===== config.mk =====
export PLATFORM = asap7
export DESIGN_NAME = det_batch_scheduler
export DESIGN_NICKNAME = d
export VERILOG_FILES = /design/src/rtl/det_pkg.sv /design/src/rtl/det_timeout_counter.sv /design/src/rtl/det_batch_scheduler.sv
export SDC_FILE = /design/constraint.sdc
export NUM_CORES = 1
export LEC_CHECK = 0
export BUFFER_PORTS_ARGS = -buffer_cell BUFx3_ASAP7_75t_R
export CAP_MARGIN = 10
export CORE_MARGIN = 0.5
export CORE_UTILIZATION = 58
export CORNER = TC
export DETAILED_ROUTE_END_ITERATION = 12
export GPL_TIMING_DRIVEN = 0
export PLACE_DENSITY = 0.89
export SLEW_MARGIN = 20
export SYNTH_ARGS = -nofsm -noshare
export SYNTH_HDL_FRONTEND = slang
export SYNTH_SLANG_ARGS = --single-unit

===== constraint.sdc =====
# times in ps, capacitances in fF
create_clock -name clock -period 640 [get_ports clock]
set_input_delay 160 -clock clock [delete_from_list [all_inputs] [get_ports clock]]
set_output_delay 160 -clock clock [all_outputs]
set_load 1 [all_outputs]

===== src/rtl/det_pkg.sv =====
// Shared types and constants for the determinant batch scheduler.
// Imported by the scheduler top and its timeout counter.
package det_pkg;

    localparam int ADDR_W     = 4;
    localparam int ROM_DATA_W = 8;
    localparam int DET_W      = 2 * ROM_DATA_W;

    localparam logic [ADDR_W-1:0] MAX_BASE = 4'd7;

    typedef enum logic [2:0] {
        S_IDLE,
        S_CHECK,
        S_ISSUE,
        S_WAIT,
        S_HOLD,
        S_FINISH
    } state_t;

    typedef enum logic [1:0] {
        ERR_OK      = 2'b00,
        ERR_RANGE   = 2'b01,
        ERR_TIMEOUT = 2'b10
    } err_t;

endpackage


===== src/rtl/det_timeout_counter.sv =====
// Cycle counter guarding a single determinant job.
// o_expired marks the TIMEOUT-th enabled cycle after a clear.
module det_timeout_counter
    import det_pkg::*;
#(
    parameter int TIMEOUT = 255
) (
    input  logic i_clock,
    input  logic i_reset,
    input  logic i_clear,
    input  logic i_enable,
    output logic o_expired
);

    localparam int CW = $clog2(TIMEOUT + 1);

    logic [CW-1:0] r_count;

    always_ff @(posedge i_clock) begin
        if (i_reset || i_clear) begin
            r_count <= '0;
        end else if (i_enable && (r_count != CW'(TIMEOUT))) begin
            r_count <= r_count + 1'b1;
        end
    end

    assign o_expired = i_enable && (r_count == CW'(TIMEOUT - 1));

endmodule


===== src/rtl/det_batch_scheduler.sv =====
// Walks a batch of 3x3 matrices through the determinant unit,
// returning one result per job over a valid/ready handshake.
module det_batch_scheduler
    import det_pkg::*;
#(
    parameter int STRIDE  = 1,
    parameter int TIMEOUT = 255
) (
    input  logic              clock,
    input  logic              reset,
    input  logic              batch_start,
    input  logic [ADDR_W-1:0] base_addr,
    input  logic [2:0]        job_count,
    input  logic              abort,
    output logic              det_start,
    output logic [ADDR_W-1:0] det_start_adress,
    output logic              det_reset,
    input  logic              det_done,
    input  logic [DET_W-1:0]  det_result,
    output logic              res_valid,
    input  logic              res_ready,
    output logic [DET_W-1:0]  res_data,
    output logic [2:0]        res_index,
    output logic [1:0]        res_err,
    output logic              busy,
    output logic              batch_done
);

    state_t             r_state;
    state_t             w_next;
    logic [ADDR_W-1:0]  r_cur_addr;
    logic [2:0]         r_remaining;
    logic [2:0]         r_index;
    logic [DET_W-1:0]   r_res_data;
    err_t               r_res_err;
    logic               r_det_reset;

    logic w_active;
    logic w_abort;
    logic w_expired;
    logic w_timeout;
    logic w_xfer;
    logic w_range_err;
    logic w_in_job;

    assign w_active    = (r_state != S_IDLE) && (r_state != S_FINISH);
    assign w_abort     = abort && w_active;
    assign w_in_job    = (r_state == S_ISSUE) || (r_state == S_WAIT);
    assign w_range_err = r_cur_addr > MAX_BASE;
    assign w_timeout   = (r_state == S_WAIT) && w_expired
                         && !det_done && !abort;
    assign w_xfer      = (r_state == S_HOLD) && res_ready && !abort;

    det_timeout_counter #(
        .TIMEOUT(TIMEOUT)
    ) u_tmo (
        .i_clock  (clock),
        .i_reset  (reset),
        .i_clear  (r_state == S_ISSUE),
        .i_enable (r_state == S_WAIT),
        .o_expired(w_expired)
    );

    always_ff @(posedge clock) begin
        if (reset) begin
            r_state <= S_IDLE;
        end else begin
            r_state <= w_next;
        end
    end

    always_comb begin
        w_next = r_state;
        unique case (r_state)
            S_IDLE:   if (batch_start) w_next = S_CHECK;
            S_CHECK:  w_next = w_range_err ? S_HOLD : S_ISSUE;
            S_ISSUE:  w_next = S_WAIT;
            S_WAIT:   if (det_done || w_timeout) w_next = S_HOLD;
            S_HOLD: begin
                if (res_ready) begin
                    w_next = (r_remaining == 3'd0) ? S_FINISH : S_CHECK;
                end
            end
            S_FINISH: w_next = S_IDLE;
            default:  w_next = S_IDLE;
        endcase
        // Abort wins over any handshake or completion in the same cycle
        if (w_abort) w_next = S_FINISH;
    end

    always_ff @(posedge clock) begin
        if (reset) begin
            r_cur_addr  <= '0;
            r_remaining <= '0;
            r_index     <= '0;
            r_res_data  <= '0;
            r_res_err   <= ERR_OK;
            r_det_reset <= 1'b1;
        end else begin
            r_det_reset <= w_abort && w_in_job;
            if ((r_state == S_IDLE) && batch_start) begin
                r_cur_addr  <= base_addr;
                r_remaining <= job_count;
                r_index     <= '0;
            end
            if ((r_state == S_CHECK) && w_range_err) begin
                r_res_data <= '0;
                r_res_err  <= ERR_RANGE;
            end
            if ((r_state == S_WAIT) && det_done) begin
                r_res_data <= det_result;
                r_res_err  <= ERR_OK;
            end else if (w_timeout) begin
                r_res_data <= '0;
                r_res_err  <= ERR_TIMEOUT;
            end
            if (w_xfer && (r_remaining != 3'd0)) begin
                r_remaining <= r_remaining - 1'b1;
                r_index     <= r_index + 1'b1;
                r_cur_addr  <= r_cur_addr + ADDR_W'(STRIDE);
            end
        end
    end

    // Timeout reset is driven in the expiry cycle itself
    assign det_reset        = r_det_reset | w_timeout;
    assign det_start        = (r_state == S_ISSUE);
    assign det_start_adress = w_in_job ? r_cur_addr : '0;
    assign res_valid        = (r_state == S_HOLD);
    assign res_data         = res_valid ? r_res_data : '0;
    assign res_index        = res_valid ? r_index : '0;
    assign res_err          = res_valid ? r_res_err : ERR_OK;
    assign busy             = (r_state != S_IDLE);
    assign batch_done       = (r_state == S_FINISH);

endmodule


===== asap7_excerpts/config.mk =====
# From asap7/config.mk (excerpt)
# A value set with ?= is a default, which the design's own settings replace.
export DONT_USE_CELLS          = *x1p*_ASAP7* *xp*_ASAP7*
export DONT_USE_CELLS          += SDF* ICG*
export MIN_ROUTING_LAYER       ?= M2
export MIN_CLK_ROUTING_LAYER   ?= M4
export MAX_ROUTING_LAYER       ?= M7

===== asap7_excerpts/tech.lef =====
# From asap7/lef/asap7_tech_1x_201209.lef (excerpt)
LAYER M2
  TYPE ROUTING ;
  DIRECTION HORIZONTAL ;
  WIDTH 0.018 ;
  PITCH 0.045 0.036 ;
END M2
LAYER M3
  TYPE ROUTING ;
  DIRECTION VERTICAL ;
  PITCH 0.036 ;
  WIDTH 0.018 ;
END M3
LAYER M4
  TYPE ROUTING ;
  DIRECTION HORIZONTAL ;
  PITCH 0.048 ;
  WIDTH 0.024 ;
END M4
LAYER M5
  TYPE ROUTING ;
  DIRECTION VERTICAL ;
  PITCH 0.048 ;
  WIDTH 0.024 ;
END M5
LAYER M6
  TYPE ROUTING ;
  DIRECTION HORIZONTAL ;
  PITCH 0.064 ;
  WIDTH 0.032 ;
END M6
LAYER M7
  TYPE ROUTING ;
  DIRECTION VERTICAL ;
  PITCH 0.064 ;
  WIDTH 0.032 ;
  TYPE ROUTING ;
  DIRECTION VERTICAL ;
END M7
# From asap7/lef/asap7sc7p5t_28_R_1x_220121a.lef (excerpt)
SITE asap7sc7p5t
  CLASS CORE ;
  SIZE 0.054 BY 0.270 ;
END asap7sc7p5t

===== asap7_excerpts/setRC.tcl =====
# From asap7/setRC.tcl (excerpt)
# Resistance in kohm and capacitance in fF, per um of wire. Final timing uses extracted values instead.
set_layer_rc -layer M2 -resistance 4.62311E-02 -capacitance 1.84542E-01
set_layer_rc -layer M3 -resistance 3.63251E-02 -capacitance 1.53955E-01
set_layer_rc -layer M4 -resistance 2.03083E-02 -capacitance 1.89434E-01
set_layer_rc -layer M5 -resistance 1.93005E-02 -capacitance 1.71593E-01
set_layer_rc -layer M6 -resistance 1.18619E-02 -capacitance 1.76146E-01
set_layer_rc -layer M7 -resistance 1.25311E-02 -capacitance 1.47030E-01
set_wire_rc -signal -resistance 3.23151E-02 -capacitance 1.73323E-01
set_wire_rc -clock -resistance 5.13971E-02 -capacitance 1.44549E-01

===== asap7_excerpts/cells.lib =====
/* Excerpt of the cell library that the flow read, with its values unchanged. It holds, for a
   selection of cell families, the type with the most instances after synthesis (run 1). Some cells
   of the worst setup path after synthesis (run 1) are included. Some of that path's arcs have their
   delay table, in full. Units and nominal conditions, the same in each file, are given once.
   Everything else is left out. */
/* asap7/lib/NLDM/asap7sc7p5t_AO_RVT_TT_nldm_211120.lib.gz */
library (asap7sc7p5t_AO_RVT_TT_nldm_211120) {
  delay_model : table_lookup;
  capacitive_load_unit (1,ff);
  leakage_power_unit : "1pW";
  time_unit : "1ps";
  voltage_unit : "1V";
  input_threshold_pct_fall : 50;
  input_threshold_pct_rise : 50;
  nom_temperature : 25;
  nom_voltage : 0.7;
  output_threshold_pct_fall : 50;
  output_threshold_pct_rise : 50;
  slew_lower_threshold_pct_fall : 10;
  slew_lower_threshold_pct_rise : 10;
  slew_upper_threshold_pct_fall : 90;
  slew_upper_threshold_pct_rise : 90;
  operating_conditions (PVT_0P7V_25C) {
    process : 1;
    temperature : 25;
    voltage : 0.7;
  }
  cell (AO22x1_ASAP7_75t_R) {
    area : 0.13122;
    leakage_power () {
      value : 109.675;
    }
    pin (Y) {
      direction : output;
      function : "(A1 * A2) + (B1 * B2)";
    }
    pin (A1) {
      direction : input;
      capacitance : 0.373286;
    }
    pin (A2) {
      direction : input;
      capacitance : 0.408576;
    }
    pin (B1) {
      direction : input;
      capacitance : 0.396932;
    }
    pin (B2) {
      direction : input;
      capacitance : 0.423442;
    }
  }
}
/* asap7/lib/NLDM/asap7sc7p5t_INVBUF_RVT_TT_nldm_220122.lib.gz */
library (asap7sc7p5t_INVBUF_RVT_TT_nldm_211120) {
  cell (INVx1_ASAP7_75t_R) {
    area : 0.04374;
    leakage_power () {
      value : 51.1588;
    }
    pin (Y) {
      direction : output;
      function : "!A";
    }
    pin (A) {
      direction : input;
      capacitance : 0.619928;
    }
  }
}
/* asap7/lib/NLDM/asap7sc7p5t_SEQ_RVT_TT_nldm_220123.lib */
library (asap7sc7p5t_SEQ_RVT_TT_nldm_220123) {
  cell (DFFHQNx1_ASAP7_75t_R) {
    area : 0.2916;
    leakage_power () {
      value : 229.737;
    }
    pin (QN) {
      direction : output;
      function : "IQN";
    }
    pin (CLK) {
      direction : input;
      capacitance : 0.474736;
    }
    pin (D) {
      direction : input;
      capacitance : 0.558822;
    }
    ff (IQN,IQNN) {
      clocked_on : "CLK";
      next_state : "!D";
    }
  }
}
/* asap7/lib/NLDM/asap7sc7p5t_SIMPLE_RVT_TT_nldm_211120.lib.gz */
library (asap7sc7p5t_SIMPLE_RVT_TT_nldm_211120) {
  lu_table_template (delay_template_7x7_x1) {
    variable_1 : input_net_transition;
    variable_2 : total_output_net_capacitance;
  }
  cell (AND2x2_ASAP7_75t_R) {
    area : 0.08748;
    leakage_power () {
      value : 149.786;
    }
    pin (Y) {
      direction : output;
      function : "(A * B)";
    }
    pin (A) {
      direction : input;
      capacitance : 0.483326;
    }
    pin (B) {
      direction : input;
      capacitance : 0.526322;
    }
  }
  cell (NAND2x1_ASAP7_75t_R) {
    area : 0.08748;
    leakage_power () {
      value : 91.2355;
    }
    pin (Y) {
      direction : output;
      function : "(!A) + (!B)";
      timing () {
        related_pin : "B";
        timing_sense : negative_unate;
        timing_type : combinational;
        cell_rise (delay_template_7x7_x1) {
          index_1 ("5, 10, 20, 40, 80, 160, 320");
          index_2 ("0.72, 1.44, 2.88, 5.76, 11.52, 23.04, 46.08");
          values ( \
            "8.419, 11.4826, 17.3441, 28.825, 51.5979, 97.0323, 187.847", \
            "10.162, 13.1686, 19.0423, 30.5922, 53.3917, 98.8044, 189.635", \
            "13.3084, 16.7799, 22.6515, 34.1504, 57.0868, 102.469, 193.251", \
            "17.7759, 22.5123, 29.8862, 41.8162, 64.6018, 110.272, 200.694", \
            "24.1527, 30.6965, 40.686, 55.8825, 79.3889, 124.63, 215.237", \
            "33.4962, 42.2914, 56.0224, 77.1194, 108.249, 155.287, 246.146", \
            "47.5216, 58.9688, 78.0247, 106.629, 149.89, 212.137, 307.112" \
          );
        }
      }
    }
    pin (A) {
      direction : input;
      capacitance : 0.990183;
    }
    pin (B) {
      direction : input;
      capacitance : 0.990331;
    }
  }
  cell (OR3x1_ASAP7_75t_R) {
    area : 0.08748;
    pin (Y) {
      direction : output;
      function : "(A) + (B) + (C)";
      timing () {
        related_pin : "C";
        timing_sense : positive_unate;
        timing_type : combinational;
        cell_fall (delay_template_7x7_x1) {
          index_1 ("5, 10, 20, 40, 80, 160, 320");
          index_2 ("0.72, 1.44, 2.88, 5.76, 11.52, 23.04, 46.08");
          values ( \
            "27.9606, 31.5357, 37.4773, 47.77, 66.8839, 104.335, 178.991", \
            "29.074, 32.6708, 38.621, 48.8835, 68.0187, 105.477, 180.134", \
            "31.1625, 34.7543, 40.6799, 50.9759, 70.111, 107.56, 182.219", \
            "34.8504, 38.4776, 44.4442, 54.7112, 73.8859, 111.315, 185.969", \
            "40.131, 43.9123, 50.0861, 60.5315, 79.814, 117.305, 191.944", \
            "47.9471, 51.9898, 58.5046, 69.3361, 88.8213, 126.511, 201.259", \
            "60.1479, 64.6324, 71.6151, 82.9485, 102.859, 140.383, 215.225" \
          );
        }
      }
    }
    pin (A) {
      direction : input;
      capacitance : 0.591509;
    }
    pin (B) {
      direction : input;
      capacitance : 0.553062;
    }
    pin (C) {
      direction : input;
      capacitance : 0.553348;
    }
  }
  cell (OR4x1_ASAP7_75t_R) {
    area : 0.10206;
    pin (Y) {
      direction : output;
      function : "(A) + (B) + (C) + (D)";
      timing () {
        related_pin : "D";
        timing_sense : positive_unate;
        timing_type : combinational;
        cell_fall (delay_template_7x7_x1) {
          index_1 ("5, 10, 20, 40, 80, 160, 320");
          index_2 ("0.72, 1.44, 2.88, 5.76, 11.52, 23.04, 46.08");
          values ( \
            "36.674, 40.7448, 47.3437, 58.3922, 78.1093, 115.792, 190.54", \
            "37.6846, 41.7428, 48.3407, 59.393, 79.099, 116.809, 191.546", \
            "39.549, 43.6281, 50.2253, 61.2706, 80.98, 118.685, 193.412", \
            "42.9612, 47.0284, 53.5922, 64.6341, 84.3385, 122.039, 196.768", \
            "47.8582, 52.0525, 58.8766, 70.0989, 89.9795, 127.712, 202.461", \
            "54.7942, 59.236, 66.3184, 77.8726, 98.0583, 136.125, 210.858", \
            "65.7483, 70.5089, 78.165, 90.1969, 110.737, 148.931, 224.166" \
          );
        }
      }
    }
    pin (A) {
      direction : input;
      capacitance : 0.596175;
    }
    pin (B) {
      direction : input;
      capacitance : 0.551855;
    }
    pin (C) {
      direction : input;
      capacitance : 0.547777;
    }
    pin (D) {
      direction : input;
      capacitance : 0.567232;
    }
  }
}

# Use of the excerpt's cells after synthesis (run 1)
# synth_cell_usage
lib_cell	n	total_area_um2
AND2x2	41	3.587
DFFHQNx1	40	11.664
INVx1	35	1.531
AO22x1	16	2.100
NAND2x1	15	1.312
OR3x1	9	0.787
OR4x1	6	0.612
other types (23)	94	9.667
total	256	31.260

# Slew, load and delay along the worst setup path after synthesis (run 1)
# No wires, ideal clock.
# synth_launch
path_type	in2out
port_arrival_ps	160.0
# synth_path_arcs
lib_cell	pins	edge_in_out	input_slew_ps	fanout	output_load_fF	cell_delay_ps
OR3x1	C to Y	fall to fall	0.0	2	1.15	29.0
OR4x1	D to Y	fall to fall	15.6	3	2.35	47.0
NAND2x1	B to Y	fall to rise	25.3	1	1.00	16.0
# synth_capture
arrival_ps	251.9
required_ps	480.0
slack_ps	228.1

==> summary.md, run 1 <==
| Metric | Value |
|---|---|
| Top-level port count | `59` |
| Insertion delay to the later sink of the worst-skew pair | `55 ps` |
| Starting density of the core | `58.8%` |
| Height of the die | `8.34 um` |
| Remaining max-slew budget at the tightest pin | `81.9%` |
| Outcome | `completed` |
| Reported leakage power | `37.9 nW` |
| First-pass GRT wire length | `921 um` |
| Placeable Area | `53.1 sq um` |
| DRT antenna net count | `0` |
| CP startpoint kind | `flop` |
| Fill cell total of the finished layout | `294` |
| Number of max-slew violations in the final report | `0` |
| Number of instances in the placed design | `367` |
| Cell area reported after detailed placement | `37.8 sq um` |
| Die Footprint | `69.6 sq um` |
| Warnings from Yosys | `1` |
| Initial detailed-routing violation count | `23` |
| Number of setup violations in the final report | `0` |
| Net total in the final layout | `349` |
| Proportion of synthesized chip area in sequential cells | `37.3%` |
| Flop and latch count out of synthesis | `40` |
| Library cell with the largest summed area after synthesis | `DFFHQNx1_ASAP7_75t_R` |
| Final cell count without fillers | `375` |
| Worst clock skew | `5.05 ps` |
| Most area-consuming cells after synthesis | `DFFHQNx1_ASAP7_75t_R 37%, AND2x2_ASAP7_75t_R 11%, AO22x1_ASAP7_75t_R 6.7%` |
| Largest net degree at the start of global routing | `13` |
| Total power | `0.227 mW` |
| Area share of the leading cell type in the synthesized netlist | `37.3%` |
| Setup repair after global routing missed its margin | `no` |
| Hold-critical path depth | `1` |
| Final min period | `500 ps` |
| H-Tree Level Count | `2` |
| DRC violations left | `0` |
| Via count normalized by instance count | `6.37` |
| Post-layout util | `72.5%` |
| Via count | `2388` |
| Horizontal die dimension | `8.34 um` |
| Detailed Place HPWL | `411 um` |
| Slew at the pin closest to its max-slew limit | `57.8 ps` |
| Dpl ws | `182 ps` |
| Worst hold-check slack | `52.0 ps` |
| Floorplan row count | `27` |
| Data arrival time at the worst-slack endpoint | `340 ps` |
| Highest ir drop seen on vdd | `1.40 mV` |
| Max Clock Freq | `2000 MHz` |
| Diodes inserted | `0` |
| Worst-case setup margin in the final layout | `140 ps` |
| Critical path class | `reg -> out` |
| Placer congestion estimate | `0.511` |
| CTS Root Buffer Type | `BUFx2_ASAP7_75t_R` |
| Count of clock tree sinks | `40` |
| Worst min path class | `reg -> reg` |
| Number of buffers created by CTS | `5` |
| Worst Reg2Reg Path Length in Cells | `6` |
| CTS tree | `built` |
| Vias in the first global route | `2234` |
| Count of port buffers added during placement | `57` |
| Data required time at the worst endpoint | `480 ps` |
| Crit end category | `output port` |
| Synthesized instance count | `256` |
| Area added between synthesis and finish | `23.3%` |
| Number of max-capacitance violations reported | `0` |
| Critical path fanouts, max | `10` |
| Mapped cell area | `31.3 sq um` |
| Cell area power density | `5890 nW/um^2` |
| Quantity of hold-fixing buffers added after cts | `0` |
| Number of iterations in the first detailed-routing pass | `3` |
| Period utilisation layout | `78.2%` |
| Hold violation count in the final report | `0` |
| Detailed-route wire length | `538 um` |
| GRT Total Usage | `10.4%` |
| Sum Neg Setup Slack | `0 ps` |
| Max clock buf depth | `2` |
| Post-Synthesis Net Count | `285` |
| Clock transition at the registers of the reported paths | `37 ps` |
| Count of different cell masters after synthesis | `30` |
| Total gr overflow | `0` |
| Post-detailed-route wirelength per cell | `1.43 um` |
| Post-CTS setup buffers | `0` |
| Fraction of layout cells with a size suffix above 1 | `44.9%` |
| Resized Gates After CTS | `0` |
| Design area | `38.5 sq um` |
| Mean instance size in the synthesized netlist | `0.122 sq um` |
-- cells by family after synthesis --
logic type	count (synthesis)	synth area share [%]
xor+xnor	5	2.57
buf+inv	50	8.40
compound gates	48	18.9
flops	40	37.3
simple gates	113	32.8
-- synth_stat cells (all sizes together) --
master  instances
AO22           16
NOR3            1
XOR2            4
AND2           41
BUF            13
AND4            5
AND3           13
OA21            5
DFFHQN         40
AO221           3
OAI21           5
XNOR2           1
AO32            1
OAI22           1
INV            37
OA211           5
OR2             6
AO21            5
OR3            10
AOI21           4
NOR2           12
NAND2          15
AND5            1
OR5             3
OR4             6
AOI211          3
-- sequential cells by signal, indices dropped and copies added (netlist names) --
signal         flops
r_remaining        3
r_res_err          2
r_cur_addr         4
r_index            3
r_det_reset        1
r_res_data        16
u_tmo.r_count      8
r_state            3
-- cells in the final DEF, fill, tap and decap left out, drive strengths merged, types with 10 or more instances in the layout --
cell    instances
BUF            77
INV            38
AND2           41
OR3            10
AO22           16
DFFHQN         40
AND3           13
NAND2          15
NOR2           12
-- power by group --
part | internal (mW) | switching [mW] | total (mW)
clock network | 0.0166 | 0.0245 | 0.0412
registers | 0.0870 | 0.00781 | 0.0948
logic | 0.0426 | 0.0485 | 0.0911
-- path summary, 6_finish.rpt --
path / start / slack [ps] / endpoint
worst max-delay path: r_state[2]$_SDFFE_PP0P_ / 140 / res_data[3]
worst min-delay path: u_tmo.r_count[7]$_SDFFE_PP0P_ / 52 / u_tmo.r_count[7]$_SDFFE_PP0P_
worst max register to register: r_state[0]$_SDFFE_PP0P_ / 339 / r_res_data[10]$_SDFFE_PP0P_
worst min register to register: u_tmo.r_count[7]$_SDFFE_PP0P_ / 52 / u_tmo.r_count[7]$_SDFFE_PP0P_
-- routing by layer --
layer	global-route usage, %	routed length (um)	up-vias
M1	-	-	984
M2	24.6	209	1217
M3	19.4	252	147
M4	3.28	55	40
M5	3.87	22	0
M6	0	0	0
M7	0	0	-
-- critical path: stages (launching register included) --
cell and delay, ps:
DFFHQNx1_ASAP7_75t_R 73, BUFx2_ASAP7_75t_R 42, OR2x2_ASAP7_75t_R 37, INVx1_ASAP7_75t_R 17, BUFx2_ASAP7_75t_R 35, BUFx2_ASAP7_75t_R 37, AND2x2_ASAP7_75t_R 25, BUFx3_ASAP7_75t_R 16
-- area by class of cell --
cell class                      count  area [sq um]  area share, %
Multi-Input combinational cell    166          17.0           44.0
Clock inverter                      1        0.0729          0.189
Timing Repair Buffer               57          4.99           12.9
Inverter                           37          1.65           4.28
Clock buffer                        7         0.642           1.66
Buffer                             13         0.977           2.54
Tap cell                           54          1.57           4.09
Sequential cell                    40          11.7           30.3
Note: power is estimated with default switching activity, not from simulation.
==> run 2: changes to the inputs <==
Settings changed: CORE_UTILIZATION 58 to 49, PLACE_DENSITY 0.89 to 0.81.
Clock period 640 ps to 442 ps, I/O delays scaled along.
==> run 2 against run 1 <==
Register-to-register slack worse by 190 ps. Setup slack worse by 110 ps. Total power up 44%. Sequential share of layout area decreased by 0.11 points. First-iteration DRC count up 43%. Clock power up 36%. Cell area grew 0.49%. Die area increased by 16%. Sequential power increased by 43%. Clock skew shrank 0.48 ps. Final cell count increased by 1.3%.
==> summary.md, run 2 (synthesis gave the netlist of run 1 again) <==
| Metric | Value |
|---|---|
| Net switching power figure | `0.118 mW (was 0.0809 mW)` |
| Launching instance or port of the critical path | `r_state[0]$_SDFFE_PP0P_ (was r_state[2]$_SDFFE_PP0P_)` |
| Data arrival time at the worst-slack endpoint | `305 ps (was 340 ps)` |
| Combinational cell fraction of total power | `41.3% (was 40.1%)` |
| Critical path fanouts, max | `10 (unchanged)` |
| Data required time at the worst endpoint | `332 ps (was 480 ps)` |
| Hold violation count in the final report | `0 (unchanged)` |
| Number of iterations in the first detailed-routing pass | `3 (unchanged)` |
| Number of max-slew violations in the final report | `0 (unchanged)` |
| Placeable Area | `62.2 sq um (was 53.1 sq um)` |
| Final min period | `416 ps` |
| Max Clock Freq | `2410 MHz` |
| Worst clock skew | `4.58 ps (was 5.05 ps)` |
| Commonest cells after routing, fill and taps aside | `61 x BUFx3_ASAP7_75t_R, 41 x AND2x2_ASAP7_75t_R, 39 x DFFHQNx1_ASAP7_75t_R (was 59 x BUFx3_ASAP7_75t_R, 41 x AND2x2_ASAP7_75t_R, 40 x DFFHQNx1_ASAP7_75t_R)` |
| Dpl ws | `58.2 ps (was 182 ps)` |
| Max clock buf depth | `2 (unchanged)` |
| Post-detailed-route wirelength per cell | `1.46 um (was 1.43 um)` |
| Final cell count without fillers | `380 (was 375)` |
| Design internal power | `0.210 mW (was 0.146 mW)` |
| Remaining max-slew budget at the tightest pin | `79.4% (was 81.9%)` |
| Total length of routed M3 wires | `251 um (was 252 um)` |
| Detailed Place HPWL | `428 um (was 411 um)` |
| Launch instance of the worst register-to-register path | `r_state[0]$_SDFFE_PP0P_ (unchanged)` |
| Insertion delay to the later sink of the worst-skew pair | `54 ps (was 55 ps)` |
| CTS tree | `built (unchanged)` |
| Biggest register | `r_res_data (unchanged)` |
| Period utilisation layout | `94.0%` |
| GRT Total Usage | `8.88% (was 10.4%)` |
| Outcome | `completed (unchanged)` |
| Largest net degree at the start of global routing | `13 (unchanged)` |
| Largest registers ranked by flip-flop count | `r_res_data x16, u_tmo.r_count x8, r_cur_addr x4 (unchanged)` |
| Number of buffers created by CTS | `5 (unchanged)` |
| Share of total power consumed by net switching | `35.9% (was 35.6%)` |
| First-pass GRT wire length | `906 um (was 921 um)` |
| Total gr overflow | `0 (unchanged)` |
| Placer congestion estimate | `0.522 (was 0.511)` |
| Setup repair after global routing missed its margin | `no (unchanged)` |
| DRC violations left | `0 (unchanged)` |
| Detail Route M4 WL | `54 um (was 55 um)` |
| Number of setup violations in the final report | `0 (unchanged)` |
| Top routing layer in use | `M5 (unchanged)` |
| Fraction of layout cells with a size suffix above 1 | `45.3% (was 44.9%)` |
| Floorplan row count | `29 (was 27)` |
| DRT antenna net count | `0 (unchanged)` |
| Top-level port count | `59 (unchanged)` |
| Initial detailed-routing violation count | `33 (was 23)` |
| Detailed-route wire length | `555 um (was 538 um)` |
| Reported leakage power | `38.0 nW (was 37.9 nW)` |
| Net total in the final layout | `350 (was 349)` |
| Height of the die | `8.99 um (was 8.34 um)` |
| Cell area power density | `8470 nW/um^2 (was 5890 nW/um^2)` |
| Via count normalized by instance count | `6.23 (was 6.37)` |
| Vias in the first global route | `2222 (was 2234)` |
| Crit end category | `output port (unchanged)` |
| Via count | `2366 (was 2388)` |
| Area added between synthesis and finish | `23.9% (was 23.3%)` |
| Sum Neg Setup Slack | `0 ps (unchanged)` |
| Commonest non-fill, non-tap cell in the layout | `BUFx3_ASAP7_75t_R (unchanged)` |
| Horizontal die dimension | `8.99 um (was 8.34 um)` |
| Number of max-capacitance violations reported | `0 (unchanged)` |
| Highest ir drop seen on vdd | `2.07 mV (was 1.40 mV)` |
| Power share of the sequential group | `41.6% (was 41.7%)` |
| Worst min path class | `reg -> reg (unchanged)` |
| Worst hold-check slack | `50.7 ps (was 52.0 ps)` |
| Count of port buffers added during placement | `57 (unchanged)` |
| Clock transition at the registers of the reported paths | `38 ps (was 37 ps)` |
| Starting density of the core | `50.3% (was 58.8%)` |
| Origin of the worst min-delay path | `u_tmo.r_count[7]$_SDFFE_PP0P_ (unchanged)` |
| Critical-path top delay cell | `DFFHQNx2_ASAP7_75t_R (was DFFHQNx1_ASAP7_75t_R)` |
| Detailed-routing wirelength on M2 | `228 um (was 209 um)` |
| Critical path class | `reg -> out (unchanged)` |
| CTS Root Buffer Type | `BUFx2_ASAP7_75t_R (unchanged)` |
| Max reg flops | `16 (unchanged)` |
| H-Tree Level Count | `2 (unchanged)` |
| Diodes inserted | `0 (unchanged)` |
| Number of instances in the placed design | `371 (was 367)` |
| Quantity of hold-fixing buffers added after cts | `0 (unchanged)` |
| Worst-case setup margin in the final layout | `26.5 ps (was 140 ps)` |
| CP startpoint kind | `flop (unchanged)` |
| Clock Power Share | `17.1% (was 18.1%)` |
| Biggest cell delay along the critical path | `78 ps (was 73 ps)` |
| Count of clock tree sinks | `40 (unchanged)` |
| Worst path cell trace | `BUFx2 > OR3x1 > OR4x1 > NAND2x1 > BUFx3 (was BUFx2 > OR2x2 > INVx1 > BUFx2 > BUFx2 > AND2x2 > BUFx3)` |
| Die Footprint | `80.8 sq um (was 69.6 sq um)` |
| Slew at the pin closest to its max-slew limit | `66.0 ps (was 57.8 ps)` |
==> run 2: layer usage <==
metal / GRT usage (%) / vias to the layer above
M7: 0 / -
M6: 0 / 0
M5: 2.85 / 0
M4: 2.73 / 36
M3: 16.3 / 122
M2: 21.5 / 1222
M1: - / 986
==> run 2: power by group through the flow <==
stage / Clock [mW] / Combinational, mW / Sequential (mW)
2_1_floorplan: 0 / 0.106 / 0.141
3_3_place_gp: 0 / 0.131 / 0.142
3_5_place_dp: 0 / 0.132 / 0.142
4_1_cts: 0.0570 / 0.134 / 0.136
5_1_grt: 0.0599 / 0.142 / 0.137
6_report: 0.0561 / 0.135 / 0.136
==> run 2: cell type report <==
type,count,area (sq um)
sequential,40,11.7
timing repair buffer,59,5.16
multi-input combinational,166,17.0
tap,58,1.69
clock buffer,7,0.598
fill,358,23.4
inverter,37,1.65
buffer,12,0.904
clock inverter,1,0.0729
==> run 2: critical path: cells and delay by family (launching register included) <==
| kind | cells | cell delay [ps] |
|---|---|---|
| flip-flops | 1 | 78 |
| AND/OR/NAND/NOR | 3 | 113 |
| buffers and inverters | 2 | 60 |
==> run 2: path summary, 6_finish.rpt <==
| kind | end | slack (ps) | cells after the start |
|---|---|---|---|
| max | det_reset | 26 | 5 |
| min | u_tmo.r_count[7]$_SDFFE_PP0P_ | 51 | 1 |
| max reg2reg | r_res_data[11]$_SDFFE_PP0P_ | 146 | 6 |
| min reg2reg | u_tmo.r_count[7]$_SDFFE_PP0P_ | 51 | 1 |
==> run 2: metrics by stage <==
step,power (mW),utilization (%),instance area (sq um)
after detailed placement,0.274,61.0,37.9
final,0.328,62.3,38.7
after CTS,0.328,62.3,38.7
after global placement,0.273,61.0,37.9
after global routing,0.339,62.3,38.7
after floorplan,0.247,-,31.3
==> run 2: what timing repair did <==
| action | in CTS | in global routing |
|---|---|---|
| hold endpoints to repair | 0 | 0 |
| endpoints found under the setup margin | 9 | 9 |
| setup buffers | 1 | 1 |
| resized for setup | 0 | 1 |
==> run 3: changes to the inputs <==
Settings changed: PLACE_DENSITY 0.81 to 0.78.
==> run 3 against run 2 <==
Non-clock buffer count fell by 1. Count of clock-buffer cells in the layout did not move. Wire length fell by 0.72%. Critical endpoint is now res_data[11]. Final cell count fell by 0.53%. Clock skew fell by 0.26 ps. Combinational power barely moved.
==> summary.md, run 3 (synthesis gave the netlist of run 1 again) <==
| Metric | Value |
|---|---|
| Fill cell total of the finished layout | `357 (was 358)` |
| Commonest non-fill, non-tap cell in the layout | `BUFx3_ASAP7_75t_R (unchanged)` |
| Hold violation count in the final report | `0 (unchanged)` |
| Max Clock Freq | `2400 MHz (was 2410 MHz)` |
| Starting density of the core | `50.3% (unchanged)` |
| Setup repair after global routing missed its margin | `no (unchanged)` |
| Total gr overflow | `0 (unchanged)` |
| Initial detailed-routing violation count | `38 (was 33)` |
| Post-detailed-route wirelength per cell | `1.46 um (about the same)` |
| Detailed Place HPWL | `418 um (was 428 um)` |
| First-pass GRT wire length | `884 um (was 906 um)` |
| Power share of the sequential group | `41.7% (was 41.6%)` |
| Net total in the final layout | `349 (was 350)` |
| Largest registers ranked by flip-flop count | `r_res_data x16, u_tmo.r_count x8, r_cur_addr x4 (unchanged)` |
| Vias in the first global route | `2173 (was 2222)` |
| H-Tree Level Count | `2 (unchanged)` |
| Diodes inserted | `0 (unchanged)` |
| Critical path class | `reg -> out (unchanged)` |
| Top-level port count | `59 (unchanged)` |
| Total power | `0.327 mW (was 0.328 mW)` |
| Share of total power consumed by net switching | `35.3% (was 35.9%)` |
| Detailed-route wire length | `551 um (was 555 um)` |
| Horizontal die dimension | `8.99 um (unchanged)` |
| Design area | `38.6 sq um (was 38.7 sq um)` |
| Commonest cells after routing, fill and taps aside | `60 x BUFx3_ASAP7_75t_R, 41 x AND2x2_ASAP7_75t_R, 40 x DFFHQNx1_ASAP7_75t_R (was 61 x BUFx3_ASAP7_75t_R, 41 x AND2x2_ASAP7_75t_R, 39 x DFFHQNx1_ASAP7_75t_R)` |
| Fraction of layout cells with a size suffix above 1 | `44.7% (was 45.3%)` |
| Area added between synthesis and finish | `23.5% (was 23.9%)` |
| Net switching power figure | `0.115 mW (was 0.118 mW)` |
| Highest ir drop seen on vdd | `2.03 mV (was 2.07 mV)` |
| CTS Root Buffer Type | `BUFx2_ASAP7_75t_R (unchanged)` |
| Floorplan row count | `29 (unchanged)` |
| Max reg flops | `16 (unchanged)` |
| Worst min path class | `reg -> reg (unchanged)` |
| Die Footprint | `80.8 sq um (unchanged)` |
| Number of max-slew violations in the final report | `0 (unchanged)` |
| Data required time at the worst endpoint | `332 ps (about the same)` |
| Combinational cell fraction of total power | `40.9% (was 41.3%)` |
| Sum Neg Setup Slack | `0 ps (unchanged)` |
| Count of port buffers added during placement | `57 (unchanged)` |
| Worst clock skew | `4.32 ps (was 4.58 ps)` |
| CP startpoint kind | `flop (unchanged)` |
| Outcome | `completed (unchanged)` |
| Via count | `2406 (was 2366)` |
| Placeable Area | `62.2 sq um (unchanged)` |
| Placer congestion estimate | `0.515 (was 0.522)` |
| Period utilisation layout | `94.3% (was 94.0%)` |
| Number of setup violations in the final report | `0 (unchanged)` |
| Count of clock tree sinks | `40 (unchanged)` |
| Cell area reported after detailed placement | `37.9 sq um (unchanged)` |
| Critical path fanouts, max | `19 (was 10)` |
| Worst hold-check slack | `51.9 ps (was 50.7 ps)` |
| CTS tree | `built (unchanged)` |
| Number of iterations in the first detailed-routing pass | `4 (was 3)` |
| Design internal power | `0.211 mW (was 0.210 mW)` |
| Clock Power Share | `17.4% (was 17.1%)` |
| Number of instances in the placed design | `371 (unchanged)` |
| Reported leakage power | `37.9 nW (was 38.0 nW)` |
| Data arrival time at the worst-slack endpoint | `306 ps (was 305 ps)` |
| Largest net degree at the start of global routing | `12 (was 13)` |
| Number of max-capacitance violations reported | `0 (unchanged)` |
| Slew at the pin closest to its max-slew limit | `65.6 ps (was 66.0 ps)` |
| Number of buffers created by CTS | `5 (unchanged)` |
| DRC violations left | `0 (unchanged)` |
| GRT Total Usage | `8.74% (was 8.88%)` |
| Final min period | `417 ps (was 416 ps)` |
| Final cell count without fillers | `378 (was 380)` |
| Remaining max-slew budget at the tightest pin | `79.5% (was 79.4%)` |
| DRT antenna net count | `0 (unchanged)` |
| Clock transition at the registers of the reported paths | `36 ps (was 38 ps)` |
| Biggest register | `r_res_data (unchanged)` |
| Quantity of hold-fixing buffers added after cts | `0 (unchanged)` |
| Insertion delay to the later sink of the worst-skew pair | `53 ps (was 54 ps)` |
| Max clock buf depth | `2 (unchanged)` |
| Height of the die | `8.99 um (unchanged)` |
| Via count normalized by instance count | `6.37 (was 6.23)` |
| Cell area power density | `8460 nW/um^2 (was 8470 nW/um^2)` |
| Crit end category | `output port (unchanged)` |
run 3: power by group through the flow:
| stage | registers [mW] | logic, mW | clock network [mW] |
|---|---|---|---|
| floorplan | 0.141 | 0.106 | 0 |
| global placement | 0.142 | 0.131 | 0 |
| detailed placement | 0.142 | 0.132 | 0 |
| CTS | 0.136 | 0.134 | 0.0580 |
| global route | 0.137 | 0.140 | 0.0607 |
| finish | 0.136 | 0.133 | 0.0570 |
run 3: metrics by stage:
stage,setup slack [ps],util [%]
floorplan,94.8,-
global placement,57.7,61.0
detailed placement,58.2,61.0
CTS,5.86,62.2
global route,12.7,62.1
finish,25.3,62.1
run 3: timing repair:
action / CTS / global route
gates resized for setup: 0 / 0
setup buffers: 1 / 0
cloned: 0 / 0
setup endpoints to repair: 9 / 9
run 3: final cells by class:
class                      count  area (sq um)  share of cell area [%]
tap                           58          1.69                    4.38
timing repair buffer          58          5.07                    13.1
buffer                        12         0.904                    2.34
sequential                    40          11.7                    30.2
multi-input combinational    166          17.0                    44.0
clock buffer                   7         0.642                    1.66
inverter                      37          1.65                    4.27
run 3: worst max-delay path, stage by stage (launching register included):
cell and delay [ps]:
DFFHQNx1_ASAP7_75t_R 78, NAND2x1_ASAP7_75t_R 23, OR2x2_ASAP7_75t_R 36, INVx1_ASAP7_75t_R 17, BUFx2_ASAP7_75t_R 44, AND2x2_ASAP7_75t_R 32
BUFx3_ASAP7_75t_R 17
run 3: final timing paths:
check	startpoint	endpoint	slack, ps	cells past startpoint
worst max-delay path	r_state[0]$_SDFFE_PP0P_	res_data[11]	25	6
worst min-delay path	u_tmo.r_count[7]$_SDFFE_PP0P_	u_tmo.r_count[7]$_SDFFE_PP0P_	52	1
worst max register to register	r_state[0]$_SDFFE_PP0P_	r_res_data[7]$_SDFFE_PP0P_	142	6
worst min register to register	u_tmo.r_count[7]$_SDFFE_PP0P_	u_tmo.r_count[7]$_SDFFE_PP0P_	52	1
run 3: routing by layer:
metal	part of all wire [%]	up-vias	global-route usage (%)	routed length [um]
M2	42	1247	21.5	229
M7	0	-	0	0
M4	11	33	2.57	58
M3	44	143	15.7	243
M5	3.4	0	2.96	19
M1	-	983	-	-
M6	0	0	0	0
